===== src/rtl/bcd_display_scan.sv =====
// Four-digit multiplexed 7-segment scanner for cascaded BCD counters.
// A prescaler paces the digit slots. A frame snapshot is taken on each
// index wrap so a frame never mixes old and new digits. A sticky overflow
// flag is shown on the decimal point of the most significant digit.

// Decodes one BCD digit to segments {a,b,c,d,e,f,g}. Blanking overrides the decode.
module bcd_display_scan_dec (
  input  logic [3:0] bcd,
  input  logic       blank,
  output logic [6:0] seg
);
  // Digits 0-9 map to their glyphs, A-F show a dash, and blanking forces all segments off
  always_comb begin
    seg = 7'b0000001;
    case (bcd)
      4'd0: seg = 7'b1111110;
      4'd1: seg = 7'b0110000;
      4'd2: seg = 7'b1101101;
      4'd3: seg = 7'b1111001;
      4'd4: seg = 7'b0110011;
      4'd5: seg = 7'b1011011;
      4'd6: seg = 7'b1011111;
      4'd7: seg = 7'b1110000;
      4'd8: seg = 7'b1111111;
      4'd9: seg = 7'b1111011;
      default: seg = 7'b0000001;
    endcase
    if (blank) seg = 7'b0000000;
  end
endmodule

module bcd_display_scan #(
  parameter int unsigned SCAN_DIV = 50000
) (
  input  logic        clk,
  input  logic        reset,
  input  logic [15:0] digits,
  input  logic        carry_in,
  input  logic        clr_ovf,
  input  logic        blank_lz,
  output logic [6:0]  seg,
  output logic        dp,
  output logic [3:0]  an,
  output logic        ovf
);
  localparam int unsigned   PW       = (SCAN_DIV > 1) ? $clog2(SCAN_DIV) : 1;
  localparam logic [PW-1:0] PRE_LAST = PW'(SCAN_DIV - 1);

  logic [PW-1:0]   pre_q, pre_d;
  logic [1:0]      idx_q, idx_d;
  logic [15:0]     snap_q, snap_d;
  logic            ovf_q, ovf_d;
  logic            tick;
  logic [3:0][6:0] lane_seg;

  // Prescaler, scan index, frame snapshot and sticky overflow next-state
  always_comb begin
    tick   = (pre_q == PRE_LAST);
    pre_d  = tick ? '0 : pre_q + 1'b1;
    idx_d  = tick ? idx_q + 2'd1 : idx_q;
    // Load only as the index wraps to 0, so a frame is always consistent
    snap_d = (tick && (idx_q == 2'd3)) ? digits : snap_q;
    ovf_d  = ovf_q;
    if (carry_in)     ovf_d = 1'b1;   // a new carry beats a simultaneous clear
    else if (clr_ovf) ovf_d = 1'b0;
  end

  // State registers with asynchronous active-low reset
  always_ff @(posedge clk or negedge reset) begin
    if (!reset) begin
      pre_q  <= '0;
      idx_q  <= 2'd0;
      snap_q <= 16'h0000;
      ovf_q  <= 1'b0;
    end else begin
      pre_q  <= pre_d;
      idx_q  <= idx_d;
      snap_q <= snap_d;
      ovf_q  <= ovf_d;
    end
  end

  // One decoder per digit. Digit k blanks when it and all higher digits are zero.
  for (genvar k = 0; k < 4; k++) begin : g_lane
    logic lane_blank;
    if (k == 0) begin : g_d0
      assign lane_blank = 1'b0;
    end else begin : g_dk
      assign lane_blank = blank_lz && ((snap_q >> (4 * k)) == 16'd0);
    end
    bcd_display_scan_dec u_dec (
      .bcd   (snap_q[4*k +: 4]),
      .blank (lane_blank),
      .seg   (lane_seg[k])
    );
  end

  // Outputs depend only on registered state plus blank_lz
  always_comb begin
    an  = 4'b0001 << idx_q;
    seg = lane_seg[idx_q];
    dp  = (idx_q == 2'd3) && ovf_q;
    ovf = ovf_q;
  end
endmodule


===== config.mk =====
export PLATFORM = ihp-sg13g2
export DESIGN_NAME = bcd_display_scan
export DESIGN_NICKNAME = d
export VERILOG_FILES = /design/src/rtl/bcd_display_scan.sv
export SDC_FILE = /design/constraint.sdc
export NUM_CORES = 1
export LEC_CHECK = 0
export BUFFER_PORTS_ARGS = -buffer_cell sg13g2_buf_4
export CAP_MARGIN = 20
export CORE_MARGIN = 22
export CORE_UTILIZATION = 25
export DETAILED_ROUTE_END_ITERATION = 10
export PLACE_DENSITY = 0.47
export SETUP_SLACK_MARGIN = 0.15
export SYNTH_ARGS = -nofsm -noshare
export SYNTH_HDL_FRONTEND = slang
export SYNTH_SLANG_ARGS = --single-unit

===== constraint.sdc =====
create_clock -name clk -period 3.65 [get_ports clk]
set_input_delay 0.73 -clock clk [delete_from_list [all_inputs] [get_ports clk]]
set_output_delay 0.73 -clock clk [all_outputs]
set_load 0.05 [all_outputs]

## Word-level counts from Yosys, hierarchy flattened

Memory sizes are Yosys's and may differ from the RTL's.
Cells that the tools add are included.

| operators by class | value |
|---|---|
| $add $sub $neg | 2 |
| $mul | 0 |
| divide/modulo/power cells | 0 |
| $lt $le $gt $ge | 1 |
| eq/ne operators | 2 |
| shift-type cells | 1 |
| mux-type cells | 8 |
| bitwise operators | 0 |
| reductions and logical operators | 9 |

Operators by type and width:

| kind | number |
|---|---|
| $logic_not A16 Y1 | 3 |
| $mux W7 | 4 |
| $add A16 B1 Y16 const B | 1 |
| $eq A16 B16 Y1 const B | 1 |
| $mux W16 | 1 |
| $bmux W7 S2 | 1 |
| $logic_and A1 B1 Y1 | 5 |
| $shl A1 B2 Y4 const A | 1 |
| $lt A2 B3 Y1 const B | 1 |
| $add A2 B1 Y2 const B | 1 |
| $eq A2 B2 Y1 const B | 1 |
| $mux W1 | 2 |
| $reduce_bool A2 Y1 | 1 |

| storage, ports and cells | value |
|---|---|
| bits in registers | 35 |
| latch bits | 0 |
| RAM bits | 0 |
| bits in read-only memories | 448 |
| input bits | 21 |
| output and inout port bits | 13 |
| logic and storage cells | 31 |
| memories kept | 4 |

Memories:

| memory | depth | bits a word | read ports | clocked after Yosys merged registers in | write ports | RTL line | RTL |
|---|---|---|---|---|---|---|---|
| (no name shown) | 16 | 7 | 1 | 0 | 0 | 15 | `case (bcd)` |
| (no name shown) | 16 | 7 | 1 | 0 | 0 | 15 |  |
| (no name shown) | 16 | 7 | 1 | 0 | 0 | 15 |  |
| (no name shown) | 16 | 7 | 1 | 0 | 0 | 15 |  |

## Longest topological paths before layout

Gate-level depths: netlist (run 1).

| logic depth | value |
|---|---|
| depth after elaboration | 5 |
| mapped depth | 9 |
| depth with buffers taken out | 5 |

## By module

A second synthesis (run 1) with hierarchy kept.

| unflattened totals | value |
|---|---|
| cell total of the unflattened synthesis | 255 |
| area total of the unflattened synthesis | 4488.7 µm² |

By module, submodules not included:

| module | instances | cells an instance | area each (µm²) | sequential area each (µm²) |
|---|---|---|---|---|
| bcd_display_scan | 1 | 135 | 3131.7 | 1714.6 |
| bcd_display_scan_dec | 4 | 30 | 339.3 | 0.0 |

## Worst setup path after synthesis (run 1)

No wires, ideal clock.

| timing | value |
|---|---|
| path kind | input port to output port |
| from | input port blank_lz |
| to | output port seg[3] |
| arrival | 1.567 ns |
| data required time | 2.920 ns |
| setup slack | 1.353 ns |
| cell stages on the path | 4 |
| buffers on the path | 0 |
| cell sequence | and3_1 -> a221oi_1 -> o21ai_1 -> nand4_1 |

| on the way | value |
|---|---|
| cells in the longest elaborated chain, start to end | 4 |
| elaborated cells between the ends (all ways) | 8 |
| classes of those cells | mux: 5; reduce/logical: 3 |

RTL lines:

| element | RTL line | RTL |
|---|---|---|
| start: declaration | 40 | `input logic blank_lz,` |
| $logic_and A1 B1 Y1 | 89 | `assign lane_blank = blank_lz && ((snap_q >> (4 * k)) == 16'd0);` |
| $mux W7 | 28 | `if (blank) seg = 7'b0000000;` |
| $bmux W7 S2 (*) | 101 | `seg = lane_seg[idx_q];` |
| $mux W7 (not written as such) (*) | 101 |  |
| end: declaration | 41 | `output logic [6:0] seg,` |

Mark *: on every way between the ends. The rest lies on a longest branch, timed or not. The select of a mux whose other input is x is not followed.

## Final worst setup path (run 1)

| timing | value |
|---|---|
| from | input port blank_lz |
| to | output port seg[2] |

Same word-level chain as after synthesis.

==> results.sh, run 1 <==
export IMPL_syn2layout_area_growth_pct=13.4
export IMPL_die_w_um=172
export IMPL_netlist_area_mm2=0.00411
export IMPL_cp_max_fo=6
export IMPL_place_hpwl_um=6160
export IMPL_drive_above_1_share_pct=16.5
export IMPL_core_area_mm2=0.0159
export IMPL_endpoint="seg[2]"
export IMPL_r2r_start="pre_q[0]"
export IMPL_dr_wl_metal4_um=54
export IMPL_drc=0
export IMPL_synth_nets=282
export IMPL_tightestPinTransition_ps=428
export IMPL_postRouteAntennaNets=0
export IMPL_clock_sinks=35
export IMPL_synthFlopType="dfrbpq_1"
export IMPL_ys_ff_latch=35
export IMPL_wl_metal3_um=3470
export IMPL_ioPinCount=34
export IMPL_n_antenna_cell=0
export IMPL_ys_seq_area_share_pct=41.7
export IMPL_post_route_min_period_ps=2310
export IMPL_die_area_mm2=0.0296
export IMPL_yosys_cell_types_count=31
export IMPL_post_cts_resized=0
export IMPL_synth_warnings=1
export IMPL_startpoint_type="input pin"
export IMPL_grt_pass1_wl_um=12100
export IMPL_synthesis_instances=261
export IMPL_crit_type="in2out"
export IMPL_period_share_pct=63.4
export IMPL_setup_tns_ps=0
export IMPL_p_leak_nw=717
export IMPL_die_y_um=172
export IMPL_core_rowCount=33
export IMPL_vias=1847
export IMPL_drv_fanout=0
export IMPL_netlist_area_leader_share_pct=41.7
export IMPL_firstDrtPassIters=4
export IMPL_status="complete, no violations"
export IMPL_wl_metal2_um=4160
export IMPL_via_per_inst=5.98
export IMPL_regToRegEndpoint="snap_q[15]"
export IMPL_gp_congestion=0.461
export IMPL_cts_tree="done"
export IMPL_synth_area_leaders="dfrbpq_1, o21ai_1, mux2_1"
export IMPL_worstHoldPathType="reg2reg"
export IMPL_synth_top_area_cell="dfrbpq_1"
export IMPL_drt_iter0_drc=64
export IMPL_skew_ps=3.50
export IMPL_clk_path_buf_depth=2
export IMPL_slew_violations=0
export IMPL_endpoint_kind="output port"
export IMPL_relSlewSlack_pct=82.9
export IMPL_grt_max_degree=9
export IMPL_cp_required_ps=2920
export IMPL_grt_pass1_vias=1928
export IMPL_clk_insertion_delay_late_ps=220
export IMPL_r2r_slack_ps=2070
export IMPL_setup_viol=0
export IMPL_antenna_found_initial=0
export IMPL_rr_worst_depth=6
export IMPL_hold_buffers=0
export IMPL_startpoint="blank_lz"
export IMPL_post_cts_setup_buffer_count=0
export IMPL_fmax_mhz=432
export IMPL_start_util_pct=25.8
export IMPL_io_buffers=33
export IMPL_nets=327
export IMPL_cts_root_buf="buf_4"
export IMPL_wl_per_cell_um=24.9
export IMPL_htree_levels=3
export IMPL_synth_most_common_cell="dfrbpq_1"
export IMPL_avgSynthCellArea_um2=15.7
export IMPL_cts_made_buffers=9
export IMPL_worst_ep_arrival_time_ps=1580
export IMPL_taps=0
export IMPL_synthTopCellsByCount="dfrbpq_1, nor2_1, o21ai_1, nand2_1, a21oi_1"
export IMPL_path_clk_slew_ps=40
export IMPL_rsz0062_at_grt="false"
export IMPL_wl_um=7690
export IMPL_grt_overflow=0
export IMPL_maxCapViolCount=0
export IMPL_p_per_area_mw_per_mm2=156
export IMPL_whs_ps=282
export IMPL_finalHoldViolations=0
export IMPL_peakVddDrop_mv=1.41
export IMPL_gr_usage_all_layers_pct=3.72
[cells in the final DEF, fill, tap and decap left out, types with 6 or more instances in the layout]
cell type and count:
nand4_1 7, xor2_1 9, inv_1 20, mux2_2 6, nor3_1 6, nand2b_1 10
and2_1 6, xnor2_1 12, nand3_1 9, nand2_1 19, a21oi_1 18, dfrbpq_1 35
buf_4 42, or2_1 6, nor2_1 23, buf_1 20, mux2_1 11, o21ai_1 23
[layout make-up]
class,instances,area (um2)
Clock buffer,9,131
Timing Repair Buffer,53,624
Multi-Input combinational cell,192,2080
Clock inverter,5,27.2
Fill cell,1102,11300
Sequential cell,35,1710
Inverter,15,81.6
[worst min-delay path by stage]
stage,from,to,slack [ps],depth (start not counted)
global route,pre_q[3],pre_q[3],300,1
floorplan,pre_q[3],pre_q[3],260,1
CTS,pre_q[3],pre_q[3],290,1
finish,pre_q[3],pre_q[3],280,1
global placement,pre_q[3],pre_q[3],280,1
detailed placement,pre_q[3],pre_q[3],280,1
[through the flow]
stage	utilization, %	cells	power [mW]	setup slack (ps)	area, um2
final	29.2	309	0.725	1340	4660
after global routing	29.2	309	0.749	1230	4660
after CTS	29.2	309	0.733	1350	4660
after detailed placement	28.3	295	0.543	1350	4500
after global placement	28.3	295	0.543	1340	4500
after floorplan	-	261	0.524	1350	4110
[critical path, cell delays in order]
cell      delay, ps
buf_4            70
and3_1          110
a221oi_1        330
nand3_1         150
nand3_1          70
buf_4           130
[state kept, by name, indices dropped and copies added, names as in the netlist]
register / cells
idx_q: 2
snap_q: 16
pre_q: 16
ovf: 1
[layer usage]
| metal | track usage (%) | up-vias | part of all wire, % |
|---|---|---|---|
| Metal5 | 0 | - | 0 |
| Metal4 | 0 | 0 | 0.70 |
| Metal1 | - | 1015 | - |
| Metal2 | 9.12 | 813 | 54 |
| Metal3 | 6.12 | 19 | 45 |
[kinds of logic (layout without fill, tap and decap cells)]
kind of cell	count (synthesis)	count (layout)	share of synthesized area, %
multiplexers	18	18	8.70
AO/OA/AOI/OAI	53	53	12.9
XOR/XNOR	21	21	7.42
AND/OR/NAND/NOR	100	100	21.6
buffers and inverters	34	82	7.64
flip-flops	35	35	41.7
[power by group]
group	internal, mW	switching [mW]	total (mW)
registers	0.513	0.000302	0.514
clock network	0.0944	0.0938	0.189
logic	0.0127	0.0101	0.0229
total	0.620	0.104	0.725
Power figures use the tool's default switching activity.
==> run 2: changes to the inputs <==
--- a/config.mk
+++ b/config.mk
@@ -5,12 +5,13 @@
 export SDC_FILE = /design/constraint.sdc
 export NUM_CORES = 1
 export LEC_CHECK = 0
+export ABC_AREA = 1
 export BUFFER_PORTS_ARGS = -buffer_cell sg13g2_buf_4
 export CAP_MARGIN = 20
 export CORE_MARGIN = 22
 export CORE_UTILIZATION = 25
 export DETAILED_ROUTE_END_ITERATION = 10
-export PLACE_DENSITY = 0.47
+export PLACE_DENSITY = 0.49
 export SETUP_SLACK_MARGIN = 0.15
 export SYNTH_ARGS = -nofsm -noshare
 export SYNTH_HDL_FRONTEND = slang
==> constraint.sdc (replaced) <==
create_clock -name clk -period 2.1 [get_ports clk]
set_input_delay 0.42 -clock clk [delete_from_list [all_inputs] [get_ports clk]]
set_output_delay 0.42 -clock clk [all_outputs]
set_load 0.05 [all_outputs]
==> run 2 against run 1 <==
  * Synthesized cell count shrank 6.1%
  * Sequential cell count stayed put
  * Critical path depth grew 3
  * Combinational power increased to 5.1 times the previous value
  * Power grew 86%
  * Die area down 11%
  * Cell count decreased by 2.9%
  * Clock skew rose by 2.9 ps
==> results.sh, run 2 <==
export IMPL_crit_type="reg2out"
export IMPL_ys_ff_latch=35
export IMPL_muxShareOfSynthArea_pct=1.03
export IMPL_htree_levels=3
export IMPL_wl_um=6740
export IMPL_regToRegEndpoint="pre_q[15]"
export IMPL_clock_sinks=35
export IMPL_slew_violations=0
export IMPL_clk_path_buf_depth=2
export IMPL_synth_nets=266
export IMPL_peakVddDrop_mv=2.92
export IMPL_fill_cells=952
export IMPL_rsz0062_at_grt="false"
export IMPL_dp_cells=285
export IMPL_tightestPinTransition_ps=264
export IMPL_netlist_area_leader_share_pct=48.6
export IMPL_firstDrtPassIters=4
export IMPL_synth_xor_area_share_pct=4.53
export IMPL_grt_pass1_vias=1717
export IMPL_r2r_slack_ps=440
export IMPL_io_buffers=33
export IMPL_final_cell_mix="buf_4, inv_1, dfrbpq_1"
export IMPL_ys_seq_area_share_pct=48.6
export IMPL_drc=0
export IMPL_rr_worst_depth=9
export IMPL_drt_iter0_drc=39
export IMPL_gr_usage_all_layers_pct=3.60
export IMPL_status="complete, no violations"
export IMPL_synth_warnings=1
export IMPL_antenna_found_initial=0
export IMPL_synth_area_leaders="dfrbpq_1, a21oi_1, nor2_1"
export IMPL_endpoint_kind="output port"
export IMPL_placed_area_mm2=0.00406
export IMPL_startpoint_type="flop"
export IMPL_start_util_pct=25.4
export IMPL_synthTopCellsByCount="inv_1, dfrbpq_1, a21oi_1, nor2_1, nand2_1"
export IMPL_clk_insertion_delay_late_ps=220
export IMPL_place_hpwl_um=5520
export IMPL_cp_max_fo=5
export IMPL_setup_viol=0
export IMPL_postRouteAntennaNets=0
export IMPL_cts_root_buf="buf_4"
export IMPL_finalNonFillerCells=300
export IMPL_synthFlopType="dfrbpq_1"
export IMPL_drv_fanout=0
export IMPL_die_y_um=163
export IMPL_gp_congestion=0.488
export IMPL_cts_made_buffers=9
export IMPL_p_per_area_mw_per_mm2=317
export IMPL_path_clk_slew_ps=40
export IMPL_layout_commonest_cell="buf_4"
export IMPL_taps=0
export IMPL_ioPinCount=34
export IMPL_finalHoldViolations=0
export IMPL_nets=318
export IMPL_grt_pass1_wl_um=10500
export IMPL_cp_required_ps=1680
export IMPL_yosys_cell_types_count=22
export IMPL_hp_start="pre_q[0]"
export IMPL_synth_top_area_cell="dfrbpq_1"
export IMPL_post_route_min_period_ps=1800
export IMPL_min_to="pre_q[0]"
export IMPL_grt_overflow=0
export IMPL_avgSynthCellArea_um2=14.4
export IMPL_wl_per_cell_um=22.5
export IMPL_worst_ep_arrival_time_ps=1380
export IMPL_r2r_start="pre_q[0]"
export IMPL_final_area_mm2=0.00425
export IMPL_synth_most_common_cell="inv_1"
export IMPL_synthSimpleGateAreaFrac_pct=25.7
export IMPL_dr_wl_metal4_um=41
export IMPL_cts_tree="done"
export IMPL_skew_ps=6.38
export IMPL_vias=1667
export IMPL_core_area_mm2=0.0139
export IMPL_core_rowCount=31
export IMPL_die_w_um=163
export IMPL_netlist_area_mm2=0.00353
export IMPL_maxCapViolCount=0
export IMPL_grt_max_degree=9
export IMPL_setup_tns_ps=0
export IMPL_drive_above_1_share_pct=18.7
export IMPL_setup_slack_ps=299
export IMPL_wl_metal2_um=3730
export IMPL_wl_metal3_um=2970
export IMPL_synthesis_instances=245
export IMPL_synth_comb_area_leader="simple AND/OR/NAND/NOR gates"
export IMPL_p_leak_nw=618
export IMPL_synth_compound_area_share_pct=13.9
export IMPL_place_ws_ps=250
export IMPL_die_area_mm2=0.0265
export IMPL_syn2layout_area_growth_pct=20.6
export IMPL_via_per_inst=5.56
export IMPL_whs_ps=281
export IMPL_relSlewSlack_pct=89.5
export IMPL_hold_buffers=0
export IMPL_fmax_mhz=555
export IMPL_worstHoldPathType="reg2reg"
export IMPL_hold_depth=1
export IMPL_reg_top3="pre_q x16, snap_q x16, idx_q x2"
export IMPL_n_antenna_cell=0
export IMPL_period_share_pct=85.8
run 2: logic make-up (layout without fill, tap and decap cells):
group                     count (synthesis)  count (layout)
xor gates and xnor gates                 11              11
buffers and inverters                    39              94
AOI/OAI and AO/OA                        53              53
DFF                                      35              35
and+or+nand+nor                         105             105
muxes                                     2               2
run 2: final cells by class:
cell class	count	area (um2)	share of cell area (%)
Multi-Input combinational cell	171	1620	38.1
Timing Repair Buffer	44	559	13.1
Clock inverter	5	27.2	0.640
Clock buffer	9	131	3.07
Sequential cell	35	1720	40.4
Inverter	36	198	4.65
run 2: what timing repair did:
item                                    CTS  global route
pin swaps                                 0             2
endpoints found under the setup margin    1             6
cloned                                    0             0
resized for setup                         1             6
setup buffers                             0             1
run 2: routing by layer:
metal / track usage, % / part of all wire, %
Metal3: 5.94 / 44
Metal4: 0 / 0.61
Metal5: 0 / 0
Metal2: 8.80 / 55
run 2: per-stage QoR:
step	total power [mW]	util, %
after detailed placement	1.03	29.2
after floorplan	0.975	-
final	1.35	30.6
after global routing	1.39	30.6
after global placement	1.03	29.2
after CTS	1.36	30.4
run 2: how the worst max path moves through the flow:
stage	from	end	slack [ps]	cells after the start
global route	snap_q[13]	seg[3]	150	9
detailed placement	blank_lz	seg[3]	250	9
floorplan	blank_lz	seg[3]	260	7
global placement	blank_lz	seg[3]	290	9
finish	snap_q[13]	seg[3]	300	9
CTS	snap_q[13]	seg[3]	200	9
run 2: critical path: stages (launching register included):
cell and delay [ps]:
dfrbpq_2 210, inv_2 60, nand4_1 170, nor4_2 180, nand2_1 90, nand2_1 60, a21oi_2 60, o21ai_1 60
nand4_1 120, buf_4 140
run 2: power breakdown:
group	switching [mW]	total [mW]	internal, mW
Combinational	0.0667	0.116	0.0491
Clock	0.159	0.324	0.164
Sequential	0.0101	0.908	0.898
==> run 3: changes to the inputs <==
--- a/config.mk
+++ b/config.mk
@@ -7,7 +7,7 @@
 export LEC_CHECK = 0
 export ABC_AREA = 1
 export BUFFER_PORTS_ARGS = -buffer_cell sg13g2_buf_4
-export CAP_MARGIN = 20
+export CAP_MARGIN = 25
 export CORE_MARGIN = 22
 export CORE_UTILIZATION = 25
 export DETAILED_ROUTE_END_ITERATION = 10
@@ -15,4 +15,5 @@
 export SETUP_SLACK_MARGIN = 0.15
 export SYNTH_ARGS = -nofsm -noshare
 export SYNTH_HDL_FRONTEND = slang
+export SYNTH_HIERARCHICAL = 1
 export SYNTH_SLANG_ARGS = --single-unit
==> run 3 against run 2 <==
  * Routed wire length increased by 16%
  * Worst setup slack got worse by 22 ps
  * Highest routed layer unchanged
  * Sequential cell count unchanged
  * Clock power increased by 3%
  * First-iteration DRC count increased by 54%
  * Global-route usage increased by 0.26 points
  * Critical path type unchanged
  * Synthesized cell count increased by 13%
==> results.sh, run 3 <==
export IMPL_status="complete, no violations"
export IMPL_grt_pass1_wl_um=12300
export IMPL_core_rowCount=32
export IMPL_setup_viol=0
export IMPL_place_ws_ps=261
export IMPL_ys_seq_area_share_pct=43.9
export IMPL_gp_congestion=0.489
export IMPL_drc=0
export IMPL_post_route_min_period_ps=1820
export IMPL_netlist_area_mm2=0.00390
export IMPL_path_clk_slew_ps=40
export IMPL_cts_tree="done"
export IMPL_n_antenna_cell=0
export IMPL_fmax_mhz=549
export IMPL_reg_top3="pre_q x16, snap_q x16, idx_q x2"
export IMPL_maxCapViolCount=0
export IMPL_grt_overflow=0
export IMPL_p_per_area_mw_per_mm2=292
export IMPL_htree_levels=3
export IMPL_final_cell_mix="buf_4, inv_1, nand2_1"
export IMPL_endpoint="seg[1]"
export IMPL_whs_ps=282
export IMPL_postRouteAntennaNets=0
export IMPL_grt_pass1_vias=2018
export IMPL_place_hpwl_um=6150
export IMPL_relSlewSlack_pct=86.7
export IMPL_slew_violations=0
export IMPL_firstDrtPassIters=4
export IMPL_crit_type="reg2out"
export IMPL_start_util_pct=25.9
export IMPL_clk_path_buf_depth=2
export IMPL_r2r_start="pre_q[0]"
export IMPL_vias=1944
export IMPL_endpoint_kind="output port"
export IMPL_synthesis_instances=277
export IMPL_wl_metal2_um=4150
export IMPL_synthTopCellsByCount="nand2_1, nor2_1, dfrbpq_1, inv_1, a21oi_1"
export IMPL_final_core_util_pct=31.4
export IMPL_p_leak_nw=667
export IMPL_setup_slack_ps=277
export IMPL_io_buffers=33
export IMPL_die_area_mm2=0.0286
export IMPL_worstHoldPathType="reg2reg"
export IMPL_finalHoldViolations=0
export IMPL_die_y_um=169
export IMPL_nets=363
export IMPL_skew_ps=6.49
export IMPL_drv_fanout=0
export IMPL_setup_tns_ps=0
export IMPL_tightestPinTransition_ps=333
export IMPL_period_share_pct=86.8
export IMPL_dr_wl_metal4_um=89
export IMPL_layout_commonest_cell="buf_4"
export IMPL_drt_iter0_drc=60
export IMPL_wl_um=7800
export IMPL_avgSynthCellArea_um2=14.1
export IMPL_finalNonFillerCells=345
export IMPL_path_common_cell="and2_2"
export IMPL_synth_area_leaders="dfrbpq_1, mux2_1, nand2_1"
export IMPL_slowest_stage="dfrbpq_2"
export IMPL_highest_layer="Metal4"
export IMPL_yosys_cell_types_count=24
export IMPL_rr_worst_depth=9
export IMPL_synth_warnings=7
export IMPL_placed_area_mm2=0.00448
export IMPL_netlist_area_leader_share_pct=43.9
export IMPL_ys_ff_latch=35
export IMPL_cts_made_buffers=9
export IMPL_wl_metal3_um=3560
export IMPL_synthFlopType="dfrbpq_1"
export IMPL_crit_chain="nor2_2, and3_2, and2_2, and2_2, inv_2, o21ai_1, a21oi_1, a22oi_1, nand3_1, buf_8"
export IMPL_synth_top_area_cell="dfrbpq_1"
export IMPL_clk_insertion_delay_late_ps=220
export IMPL_final_area_mm2=0.00474
export IMPL_cts_root_buf="buf_4"
export IMPL_clock_sinks=35
export IMPL_startpoint="snap_q[12]"
export IMPL_worst_ep_arrival_time_ps=1400
export IMPL_grt_max_degree=9
export IMPL_cp_required_ps=1680
export IMPL_hp_start="pre_q[0]"
export IMPL_r2r_slack_ps=420
export IMPL_startpoint_type="flop"
export IMPL_peakVddDrop_mv=1.85
export IMPL_drive_above_1_share_pct=19.7
export IMPL_ioPinCount=34
export IMPL_critical_path_max_stage_delay_ps=200
export IMPL_die_w_um=169
export IMPL_wl_per_cell_um=22.6
export IMPL_regToRegEndpoint="pre_q[15]"
export IMPL_rsz0062_at_grt="false"
export IMPL_gr_usage_all_layers_pct=3.86
export IMPL_via_per_inst=5.63
export IMPL_syn2layout_area_growth_pct=21.4
export IMPL_total_power_mw=1.39
export IMPL_cp_max_fo=4
export IMPL_hold_buffers=0
export IMPL_antenna_found_initial=0
export IMPL_taps=0
export IMPL_core_area_mm2=0.0151
export IMPL_dp_cells=322
## run 3: changes by cell type after synthesis, sizes merged, moves of 2 or more
cell    delta
nand3      -6
mux2      +14
nand2     +22
and3       +2
nor3       -4
nor2b      +3
o21ai      -5
a21oi      -6
nand4      -2
a22oi     +10
nor2      +11
xnor2      -4
nand2b     -2
a21o       -3
## run 3: layer usage
layer   vias to the layer above  track usage [%]
Metal5                        -                0
Metal4                        0                0
Metal3                       14             6.60
Metal2                      855             9.11
Metal1                     1075                -
## run 3: worst min path at each step
| stage | to | slack [ps] | depth (start not counted) |
|---|---|---|---|
| floorplan | pre_q[0] | 260 | 1 |
| global placement | pre_q[0] | 270 | 1 |
| detailed placement | pre_q[0] | 270 | 1 |
| CTS | pre_q[0] | 290 | 1 |
| global route | pre_q[1] | 300 | 1 |
| finish | pre_q[0] | 280 | 1 |
## run 3: worst max-delay path: cells and delay by family, from the launching register on
family,cells,cell delay [ps]
buf+inv,2,150
simple gates,5,570
compound gates,3,240
flops,1,200
## run 3: final cells by class
class | instances | area, um2
fillers | 1032 | 10400
multi-input cells | 203 | 1990
flip-flops and latches | 35 | 1720
repair buffers | 55 | 655
inverters | 35 | 192
clock buffers | 9 | 131
clock inverters | 5 | 27.2
tie cells | 3 | 21.8
## run 3: kinds of logic (layout without fill, tap and decap cells)
group / Yosys count / count (layout) / synth area share (%)
compound gates: 49 / 49 / 11.8
xor+xnor: 7 / 7 / 2.60
flops: 35 / 35 / 43.9
other cells: 1 / 3 / 0.186
buf+inv: 38 / 104 / 5.44
mux: 16 / 16 / 7.44
simple gates: 131 / 131 / 28.6
## run 3: what timing repair did
| action | CTS | global route |
|---|---|---|
| setup buffers | 0 | 9 |
| endpoints found under the setup margin | 0 | 6 |
| gates resized for setup | 0 | 11 |
| endpoints found under the hold margin | 0 | 0 |
## run 3: report_power, final
group | switching, mW | total [mW] | internal (mW)
logic | 0.0796 | 0.142 | 0.0627
registers | 0.0121 | 0.911 | 0.898
clock network | 0.168 | 0.333 | 0.164
